File: src/rtl/i2s_tx_feeder.sv
// Stereo sample FIFO feeding the I2S transmitter parallel inputs, one L/R pair per LRCK frame.
// Optional I2S_TX_FEEDER_HOLD_EN: repeat the last pair on underflow instead of emitting silence.
module i2s_tx_feeder #(
  parameter int PDATA_WIDTH = 32,
  parameter int FIFO_DEPTH  = 8
) (
  input  logic                         mclk_in,
  input  logic                         arstn_in,
  input  logic                         lrck_in,
  input  logic                         s_valid_in,
  output logic                         s_ready_out,
  input  logic [PDATA_WIDTH-1:0]       s_ldata_in,
  input  logic [PDATA_WIDTH-1:0]       s_rdata_in,
  output logic [PDATA_WIDTH-1:0]       pldata_out,
  output logic [PDATA_WIDTH-1:0]       prdata_out,
  output logic [$clog2(FIFO_DEPTH):0]  level_out,
  output logic                         underflow_out
);

  localparam int AW = $clog2(FIFO_DEPTH);
  localparam logic [AW:0] DEPTH_L = (AW+1)'(FIFO_DEPTH);

  logic [2*PDATA_WIDTH-1:0] mem [FIFO_DEPTH];
  logic [AW-1:0]            wr_ptr;
  logic [AW-1:0]            rd_ptr;
  logic [AW:0]              level;
  logic                     rdy_q;
  logic                     lrck_d;
  logic                     full;
  logic                     empty;
  logic                     tick;
  logic                     push;
  logic                     pop;

  assign full        = (level == DEPTH_L);
  assign empty       = (level == '0);
  assign s_ready_out = rdy_q & ~full;
  assign push        = s_valid_in & s_ready_out;
  // rdy_q masks the first cycle after release, so a low LRCK against the
  // reset value of lrck_d is not mistaken for a frame start.
  assign tick        = lrck_d & ~lrck_in & rdy_q;
  assign pop         = tick & ~empty;
  assign level_out   = level;

  always_ff @(posedge mclk_in) begin
    if (push) mem[wr_ptr] <= {s_ldata_in, s_rdata_in};
  end

  always_ff @(posedge mclk_in or negedge arstn_in) begin
    if (!arstn_in) begin
      rdy_q  <= 1'b0;
      lrck_d <= 1'b1;
      wr_ptr <= '0;
      rd_ptr <= '0;
      level  <= '0;
    end else begin
      rdy_q  <= 1'b1;
      lrck_d <= lrck_in;
      if (push) wr_ptr <= wr_ptr + 1'b1;
      if (pop)  rd_ptr <= rd_ptr + 1'b1;
      case ({push, pop})
        2'b10:   level <= level + 1'b1;
        2'b01:   level <= level - 1'b1;
        default: level <= level;
      endcase
    end
  end

  always_ff @(posedge mclk_in or negedge arstn_in) begin
    if (!arstn_in) begin
      pldata_out    <= '0;
      prdata_out    <= '0;
      underflow_out <= 1'b0;
    end else begin
      underflow_out <= tick & empty;
      if (pop) begin
        {pldata_out, prdata_out} <= mem[rd_ptr];
      end else if (tick) begin
`ifdef I2S_TX_FEEDER_HOLD_EN
        pldata_out <= pldata_out;
        prdata_out <= prdata_out;
`else
        pldata_out <= '0;
        prdata_out <= '0;
`endif
      end
    end
  end

endmodule

File: config.mk
export PLATFORM = ihp-sg13g2
export DESIGN_NAME = i2s_tx_feeder
export DESIGN_NICKNAME = d
export VERILOG_FILES = /design/src/rtl/i2s_tx_feeder.sv
export SDC_FILE = /design/constraint.sdc
export NUM_CORES = 1
export LEC_CHECK = 0
export ABC_AREA = 1
export BUFFER_PORTS_ARGS = -buffer_cell sg13g2_buf_1
export CAP_MARGIN = 0
export CORE_UTILIZATION = 30
export DETAILED_ROUTE_END_ITERATION = 8
export GPL_ROUTABILITY_DRIVEN = 0
export PLACE_DENSITY = 0.45
export SLEW_MARGIN = 30
export SYNTH_ARGS = -nofsm -noshare
export SYNTH_HDL_FRONTEND = slang
export SYNTH_SLANG_ARGS = --single-unit
File: constraint.sdc
create_clock -name mclk_in -period 1.4 [get_ports mclk_in]
set_input_delay 0 -clock mclk_in [delete_from_list [all_inputs] [get_ports mclk_in]]
set_output_delay 0 -clock mclk_in [all_outputs]
set_load 0.05 [all_outputs]
* Word-level counts from Yosys, hierarchy flattened
Memory sizes are Yosys's and may differ from the RTL's.
Cells that the tools add are included.
** Storage, ports and cells
- Register bits after elaboration :: 77
- Memory bits (writable) :: 512
- Input bits :: 68
- Word-level logic and storage cells :: 34
- Memories :: 1
** Memory list
- mem :: depth 8, bits a word 64, read ports 1, clocked after memory_dff 0, wr ports 1, line 23 : logic [2*PDATA_WIDTH-1:0] mem [FIFO_DEPTH];
** Operators by class
- $add $sub $neg :: 4
- Equal/unequal tests :: 3
- Multiplexer cells :: 6
- Bitwise gates (word level) :: 9
- Reduce and logical (&&, ||, !) cells :: 3
** Operator list (number)
- 32-bit two-way mux :: 3
- 4-bit one-hot mux with 2 select lines :: 1
- 3-bit by 1-bit adder with 3-bit output (second input constant) :: 2
- 1-bit AND :: 6
- 4-bit by 1-bit adder with 4-bit output (second input constant) :: 1
- 4-bit equality test (second input constant) :: 1
- 4-bit logical NOT :: 1
- 2-bit nonzero test :: 2
- 4-bit by 1-bit subtractor with 4-bit output (second input constant) :: 1
- 1-bit inverter :: 3
- 2-bit by 1-bit equality test with 1-bit output (second input constant) :: 1
- 2-bit equality test (second input constant) :: 1
- 1-bit two-way mux :: 2

* Logic depth before layout (Yosys ltp)
Gate-level depths: netlist of run 1.
- Word-level depth :: 6
- Depth in mapped cells :: 13
- Mapped depth without buffers :: 12

* Worst setup path after synthesis of run 1
OpenSTA, ideal clock, no wires.
- Path kind :: reg-to-reg
- From :: register level[2], in the netlist level_out[2]
- To :: memory mem[3][10] in the netlist's numbering
- Data arrival time :: 1366 ps
- Setup slack :: -93 ps
- Cell stages (with the launch flop) :: 13
- Cell sequence :: dfrbpq_1 -> buf_16 -> nor2_2 -> nand3_1 -> nand3_1 -> buf_8 -> nor2b_2 -> buf_8 -> nand3_1 -> buf_8 -> buf_16 -> buf_16 -> o21ai_1
** Between the ends
- Longest elaborated chain between the ends :: 6
** Ends and longest elaborated chain
- from (decl) :: line 26 : logic [AW:0] level;
- from (signal assigned) :: line 62 : 2'b10: level <= level + 1'b1;
- from (signal assigned) :: line 63 : 2'b01: level <= level - 1'b1;
- from (signal assigned) :: line 64 : default: level <= level;
- 4-bit equality test :: line 35 : assign full = (level == DEPTH_L);
- 1-bit inverter :: line 37 : assign s_ready_out = rdy_q & ~full;
- 1-bit AND :: line 37
- 1-bit AND :: line 38 : assign push = s_valid_in & s_ready_out;
- 1-bit two-way mux :: line 46 : if (push) mem[wr_ptr] <= {s_ldata_in, s_rdata_in};
- 1-bit two-way mux (implied by the code) :: line 46
- to (decl) :: line 23
No other way between the ends.

* Final worst setup path of run 1
- From :: register level[1], in the netlist level_out[1]
- To :: memory mem[2][6] in the netlist's numbering
The elaborated chain is that of the path after synthesis.

==> results of run 1 <==
[tightest hold or removal path, stage by stage]
cell	delay (ns)
buf_1	0.08
inv_1	0.16
o21ai_1	0.09
[worst max path at each step]
stage                  from             to  slack (ns)
6_report       level_out[1]      mem[2][6]         0.1
5_1_grt        level_out[0]     mem[3][38]       -0.05
4_1_cts        level_out[0]     mem[1][46]       0.002
3_5_place_dp      rd_ptr[0]  pldata_out[0]       -0.09
3_3_place_gp      rd_ptr[0]  pldata_out[0]       -0.12
2_1_floorplan  level_out[2]     mem[3][10]        0.02
[registers in the layout, summed over array words and instances, names as in the netlist]
signal,flops
lrck_d,1
level_out,4
rd_ptr,3
underflow_out,1
wr_ptr,3
rdy_q,1
mem,512
pldata_out,32
prdata_out,32
[per-stage QoR]
| step | power (uW) | setup slack [ns] |
|---|---|---|
| after floorplan | 47100 | 0.0185 |
| after global placement | 52600 | -0.122 |
| after detailed placement | 52700 | -0.0922 |
| after CTS | 68500 | 0.00184 |
| after global routing | 72000 | -0.0451 |
| final | 68300 | 0.0982 |
[layer usage]
metal	part of all wire [%]	global-route usage, %	vias to the layer above
Metal5	0	0	-
Metal4	0.76	0	0
Metal3	47	12.2	69
Metal2	52	15.7	9154
Metal1	-	-	11600
[logic make-up (layout without fill, tap and decap cells)]
group                  Yosys count  after routing  share of synthesized area (%)
buffers and inverters          364            903                           8.07
AND/OR/NAND/NOR               1166           1166                           19.7
AO/OA/AOI/OAI                  709            709                           13.4
XOR/XNOR                         9              9                          0.265
flip-flops                     589            589                           58.6
other                            1            513                         0.0147
[cell usage in the layout, fill, tap and decap left out, types with 2 or more instances in the layout]
cell type	n
buf_1	348
tiehi	513
nand2b_1	257
nand2_2	49
a22oi_1	90
o21ai_1	580
inv_1	141
buf_16	118
nand3_1	326
nor2_2	2
nor2_1	5
buf_8	90
xnor2_1	9
a21oi_1	39
dlygate4sd3_1	61
inv_2	2
nand2_1	523
dfrbpq_1	585
buf_4	59
dfrbpq_2	4
buf_2	83
[power by group through the flow]
stage	Combinational, uW	Sequential [uW]	Clock (uW)
after global placement	16700	35900	0
after global routing	19400	36300	16300
after floorplan	10500	36500	0
final	17300	35600	15400
after CTS	17100	35700	15700
after detailed placement	16800	35900	0
[timing repair]
| item | CTS | global route |
|---|---|---|
| setup buffers | 8 | 19 |
| pin swaps | 3 | 8 |
| hold endpoints to repair | 441 | 0 |
| gates resized for setup | 10 | 131 |
| endpoints found under the setup margin | 120 | 254 |
| hold buffers | 61 | 0 |
[area by class of cell]
type	count	share of cell area, %
Clock buffer	98	7.08
Inverter	144	1.27
Multi-Input combinational cell	1884	26.4
Sequential cell	589	46.2
Tie cell	513	5.96
Timing Repair Buffer	661	13.1
==> metrics.yaml, run 1 <==
status: "complete, but fails checks"
violations: "max-fanout violations"
arrival_ns: 1.51
cp.depth: 10
layout.cells.non_filler: 3889
coreArea_um2: 162000
synth.distinct_cells: 24
nNetsFinal: 3952
fmax_ghz: 0.768
dieHeight_um: 440
r2r-end: "mem[2][6]"
dpl_cell_area_um2: 55700
ant_nets: 0
dp_cells: 3704
setup_violations: 0
yosysWarnings: 1
crit_fanout: 8
tns_ns: 0
grt_pass1_vias: 22000
min_period_ns: 1.30
clockBufferDepth: 3
critPathLaunchType: "flip-flop"
synth_cells: 2838
clkPwrFrac_pct: 22.5
end_kind: "flip-flop"
grt_antenna_before_repair: 0
slew_violations: 0
drv_fanout: 1
ctsRootBufferMaster: "buf_16"
multi_input_area_um2: 16500
clock_latency_ns: 0.34
cp_top_family: "simple AND/OR/NAND/NOR gates"
cp_num_buf_inv: 4
irDropWorstVdd_v: 0.0248
hp-start: "s_ldata_in[11]"
maxSlewHeadroom_pct: 89.0
num_antenna_cells: 0
syn_area_per_cell_um2: 17.4
crit_chain: "nor2_2 > nand3_1 > nand3_1 > buf_8 > nor3_2 > nand2_2 > buf_8 > buf_4 > buf_2 > o21ai_1"
hold_path_depth: 3
swShare_pct: 25.7
grt_overflow: 0
cts_tree: "done"
pin_count: 138
whs_ns: 0.0363
final_hold_viol_count: 0
drive_above_1_share_pct: 10.5
io_buffers: 137
crit-reg2reg-launch: "level_out[1]"
powerDensity_nw_per_um2: 1090
skew_ns: 0.00944
yosysTopAreaCellShare_pct: 58.6
rsz0062_at_grt: "yes"
taps: 0
crit_slowest_cell: "dfrbpq_2"
ys_seq_elements: 589
dp.final_hpwl_um: 78000
synth_top_cell_by_area: "dfrbpq_1"
path_clk_slew_ns: 0.03
fin_util_pct: 38.5
r2r_cells: 10
die-area_um2: 194000
syn_area_um2: 49300
post_drt_wl_per_cell_um: 26.9
drv_cap: 0
netlist_top_cells_area: "dfrbpq_1 59%, o21ai_1 11%, nand2_1 7.7%"
pwr-share-comb_pct: 25.3
clkSinkCount: 589
wl_metal2_um: 54400
cp.required_ns: 1.60
htreeDepth: 4
n_fill_cell: 10200
cts_buffers: 91
drt_first_pass_iters: 4
area_growth_pct: 26.7
grt_use_total_pct: 6.91
hp-class: "in2reg"
initial_utilization_pct: 30.4
seqCellArea_um2: 28900
p_seq_share_pct: 52.2
yosysMostFrequentCell: "dfrbpq_1"
drt_wl_total_um: 105000
rows: 106
p_switching_uw: 17600
wl_metal4_um: 794
ys.flop_type: "dfrbpq_1"
post-route-period-util_pct: 93.0
grt_pass1_wl_um: 156000
grt_max_degree: 17
fin_area_um2: 62400
drc: 0
drt_iter0_drc: 706
critPathMaxStageDelay_ns: 0.18
leakage_uw: 6.61
path_class: "reg2reg"
viasPerCell: 5.35
power.internal_uw: 50700
tightest_slew_ns: 0.276
wl_metal3_um: 49400
yosys-top-cells-count: "589 x dfrbpq_1, 580 x o21ai_1, 524 x nand2_1"
min_to: "mem[5][43]"
reg2reg_slack_ns: 0.1
yosysSeqAreaShare_pct: 58.6
fp.dieW_um: 440
via_count: 20800
Note: power is estimated with default switching activity, not from simulation.
==> run 2, diff against run 1 <==
- CTS_BUF_LIST: default -> sg13g2_buf_8
- PLACE_DENSITY: 0.45 -> 0.43
- clock period: 1.4 -> 1.6 ns (I/O delays scaled with it)
==> run 2 against run 1 <==
  * The flow still finishes with violations (max-fanout violations)
  * First-iteration DRC count up 3.0%
  * Hold slack better by 0.066 ns
  * Clock skew increased by 0.0029 ns
  * Final cell count is 1.7% lower
  * Count of clock-buffer cells in the layout decreased by 1
  * Global-route usage rose by 0.19 points
  * Critical path depth is 1 higher
  * Worst setup slack better by 0.095 ns
  * Clock power down 46%
  * Via count rose by 0.58%
==> metrics.yaml, run 2 (same netlist as run 1, synthesis figures left out) <==
ctsRootBufferMaster: "buf_8"
status: "complete, but fails checks"
post_drt_wl_per_cell_um: 28.0
maxSlewHeadroom_pct: 84.2
grt_max_degree: 17
rows: 106
grt_pass1_wl_um: 161000
clockBufferDepth: 3
ant_nets: 0
drt_wl_total_um: 107000
drv_fanout: 1
dpl_cell_area_um2: 54800
drc: 0
area_growth_pct: 18.2
io_buffers: 137
drt_iter0_drc: 727
powerDensity_nw_per_um2: 926
clock_latency_ns: 0.39
dieHeight_um: 440
critPathLaunchType: "flip-flop"
skew_ns: 0.0124
violations: "max-fanout violations"
drv_cap: 0
fp.dieW_um: 440
grt_use_total_pct: 7.11
layout.cells.non_filler: 3824
pin_count: 138
num_antenna_cells: 0
post-route-period-util_pct: 87.9
viasPerCell: 5.47
grt_pass1_vias: 22300
final_hold_viol_count: 0
cp.required_ns: 1.85
mostFrequentLayoutCell: "dfrbpq_1"
min_period_ns: 1.41
leakage_uw: 6.76
crit_fanout: 8
die-area_um2: 194000
largest_reg_flops: 512
dp.final_hpwl_um: 79500
end_kind: "flip-flop"
tns_ns: 0
irDropWorstVdd_v: 0.0406
coreArea_um2: 162000
drive_above_1_share_pct: 8.50
finalPower_uw: 53900
arrival_ns: 1.66
fin_area_um2: 58300
path_clk_slew_ns: 0.03
final_cell_mix: "589 x dfrbpq_1, 580 x o21ai_1, 524 x nand2_1"
pre_cts_ws_ns: 0.0594
hp-class: "in2async"
largest_register: "mem"
reg.largest.list: "mem (512), pldata_out (32), prdata_out (32)"
via_count: 20900
setup_ws_ns: 0.193
htreeDepth: 4
dp_cells: 3657
slew_violations: 0
clkSinkCount: 589
cts_tree: "done"
nNetsFinal: 3885
path_class: "reg2reg"
fmax_ghz: 0.711
drt_first_pass_iters: 4
rsz0062_at_grt: "no"
setup_violations: 0
tightest_slew_ns: 0.397
initial_utilization_pct: 30.4
cts_buffers: 91
grt_overflow: 0
taps: 0
grt_antenna_before_repair: 0
-- run 2: worst paths after layout --
check	start	to	slack, ns	cells past startpoint
setup / recovery	level_out[1]	mem[7][42]	0.19	11
hold / removal	arstn_in	prdata_out[29]	0.10	2
setup reg to reg	level_out[1]	mem[7][42]	0.19	11
hold reg to reg	mem[1][50]	mem[1][50]	0.29	2
max in group asynchronous	arstn_in	prdata_out[19]	1.14	3
min in group mclk_in	lrck_in	lrck_d	0.10	3
-- run 2: layout make-up --
| cell class | count | area, um^2 |
|---|---|---|
| multi-input combinational | 1884 | 16400 |
| fill | 10500 | 104000 |
| timing repair buffer | 594 | 6130 |
| clock buffer | 97 | 2290 |
| clock inverter | 3 | 16.3 |
| tie | 513 | 3720 |
| inverter | 144 | 793 |
| sequential | 589 | 28900 |
-- run 2: metrics by stage --
stage / hold WS [ns] / util [%]
finish: 0.103 / 35.9
global route: 0.0453 / 35.9
CTS: 0.0340 / 35.9
detailed placement: 0.134 / 33.8
global placement: 0.134 / 33.8
floorplan: 0.0594 / -
-- run 2: metal layers --
metal / vias up / wire [um] / global-route usage, %
Metal1: 11400 / - / -
Metal2: 9375 / 55700 / 16.2
Metal3: 100 / 50400 / 12.5
Metal5: - / 0 / 0
Metal4: 0 / 826 / 0
-- run 2: where the power goes --
| group | switching [uW] | total, uW | internal (uW) |
|---|---|---|---|
| combinational | 8570 | 14400 | 5840 |
| sequential | 2190 | 31200 | 29000 |
| clock | 3890 | 8360 | 4470 |
| total | 14600 | 53900 | 39300 |
-- run 2: critical path: stages (launching register included) --
cell and delay, ns:
dfrbpq_1 0.23, nor2_2 0.06, nand3_1 0.05, nand3_1 0.08, buf_4 0.11, nor2b_2 0.10
buf_1 0.12, nand2_2 0.07, buf_8 0.11, buf_8 0.09, buf_1 0.14, o21ai_1 0.11
-- run 2: repair_timing --
| action | 4_1_cts | 5_1_grt |
|---|---|---|
| endpoints found under the hold margin | 509 | 0 |
| setup buffers | 0 | 2 |
| hold buffers | 66 | 0 |
| gates resized for setup | 0 | 2 |
| endpoints found under the setup margin | 0 | 62 |
==> run 3, diff against run 2 <==
- CORE_MARGIN: default -> 25
- clock period: 1.6 -> 1.55 ns (I/O delays scaled with it)
==> run 3 against run 2 <==
  * The flow still finishes with violations (max-fanout violations)
  * Hold slack lost 0.012 ns
  * Clock power grew 3.0%
  * Wire length grew 1.3%
  * Count of clock-buffer cells in the layout is the same
  * Non-clock buffer count grew 5
  * Sequential power grew 3%
  * Sequential share of layout area shrank 0.085 points
  * Utilization grew 0.061 points
  * Critical path type unchanged
  * Critical endpoint is now mem[4][23]
  * Highest routed layer unchanged
==> metrics.yaml, run 3 (same netlist as run 1, synthesis figures left out) <==
taps: 0
rows: 106
r2r-end: "mem[4][23]"
clockBufferDepth: 3
critPathLaunchType: "flip-flop"
die-area_um2: 207000
fin_area_um2: 58400
drv_cap: 0
fin_util_pct: 36.0
ctsRootBufferMaster: "buf_8"
critPathLaunch: "level_out[0]"
fmax_ghz: 0.708
hp-class: "in2reg"
viasPerCell: 5.44
grt_pass1_wl_um: 161000
min_period_ns: 1.41
drt_iter0_drc: 832
mostFrequentLayoutCell: "dfrbpq_1"
violations: "max-fanout violations"
grt_max_degree: 17
largest_reg_flops: 512
path_class: "reg2reg"
ant_nets: 0
crit-reg2reg-launch: "level_out[0]"
num_antenna_cells: 0
final_hold_viol_count: 0
grt_overflow: 0
clkSinkCount: 589
post-route-period-util_pct: 91.2
grt_use_total_pct: 6.71
dp.final_hpwl_um: 80400
irDropWorstVdd_v: 0.0246
tns_ns: 0
htreeDepth: 4
fp.dieW_um: 455
crit_chain: "inv_4 > nand3_1 > nand3_1 > buf_4 > nor2_1 > nand2_2 > buf_8 > buf_1 > buf_1 > o21ai_1"
via_count: 20800
leakage_uw: 6.75
slew_violations: 0
powerDensity_nw_per_um2: 953
critPathCapture: "mem[4][23]"
reg.largest.list: "mem (512), pldata_out (32), prdata_out (32)"
reg2reg_slack_ns: 0.14
drv_fanout: 1
grt_pass1_vias: 22200
r2r_cells: 10
tightest_slew_ns: 0.334
grt_antenna_before_repair: 0
arrival_ns: 1.67
nNetsFinal: 3890
rsz0062_at_grt: "yes"
post_drt_wl_per_cell_um: 28.3
cts_buffers: 91
crit_fanout: 8
critPathMaxStageDelay_ns: 0.20
initial_utilization_pct: 30.4
setup_violations: 0
maxSlewHeadroom_pct: 86.7
cts_tree: "done"
drive_above_1_share_pct: 8.54
area_growth_pct: 18.4
largest_register: "mem"
io_buffers: 137
skew_ns: 0.0107
crit_slowest_cell: "dfrbpq_1"
path_clk_slew_ns: 0.03
cp.required_ns: 1.80
pin_count: 138
dpl_cell_area_um2: 54900
clock_latency_ns: 0.39
dieHeight_um: 455
final_cell_mix: "589 x dfrbpq_1, 580 x o21ai_1, 524 x nand2_1"
drt_wl_total_um: 108000
drt_first_pass_iters: 4
status: "complete, but fails checks"
end_kind: "flip-flop"
coreArea_um2: 162000
drc: 0
## run 3: cell count changes in the layout (fill, tap and decap cells not counted), sizes merged
cell / change
inv: -1
dlygate4sd3: +1
buf: +4
## run 3: repair_timing
item / CTS / global route
setup buffers: 0 / 5
endpoints found under the setup margin: 0 / 151
hold buffers: 67 / 0
hold endpoints to repair: 510 / 0
resized for setup: 0 / 10
## run 3: cell type report
class	instances	area, um^2
Clock buffer	97	2290
Clock inverter	2	12.7
Fill cell	10400	104000
Inverter	144	793
Multi-Input combinational cell	1884	16400
Sequential cell	589	28900
Tie cell	513	3720
Timing Repair Buffer	599	6240
## run 3: report_power, final
group          total (uW)  switching [uW]  internal (uW)
clock                8610            4000           4610
sequential          32100            2210          29900
combinational       14900            8890           5970
total               55600           15100          40500
## run 3: per-stage QoR
step / cells / total power [uW] / worst slack, ns / hold slack, ns
finish: 3828 / 55600 / 0.137 / 0.0905
global route: 3828 / 59000 / -0.000430 / 0.0121
CTS: 3823 / 56100 / 0.0227 / 0.0203
detailed placement: 3657 / 47300 / 0.0382 / 0.128
global placement: 3657 / 47200 / 0.0710 / 0.125
floorplan: 3350 / 42500 / 0.0567 / 0.0594
## run 3: worst min path at each step
stage	startpoint	end	slack, ns	cells after the start
finish	lrck_in	lrck_d	0.09	3
global route	lrck_in	lrck_d	0.01	3
CTS	lrck_in	lrck_d	0.02	3
detailed placement	lrck_in	lrck_d	0.13	2
global placement	lrck_in	lrck_d	0.13	2
floorplan	lrck_in	lrck_d	0.06	1
## run 3: routing by layer
metal	vias up	wire (um)	global-route usage (%)
Metal5	-	0	0
Metal4	0	624	0.0180
Metal1	11400	-	-
Metal3	119	50900	11.8
Metal2	9285	56800	15.3
## run 3: critical path: cells and delay by family (launching register included)
| family | cells | cell delay, ns |
|---|---|---|
| buffers and inverters | 5 | 0.59 |
| and+or+nand+nor | 4 | 0.37 |
| DFF | 1 | 0.20 |
| AOI/OAI and AO/OA | 1 | 0.11 |
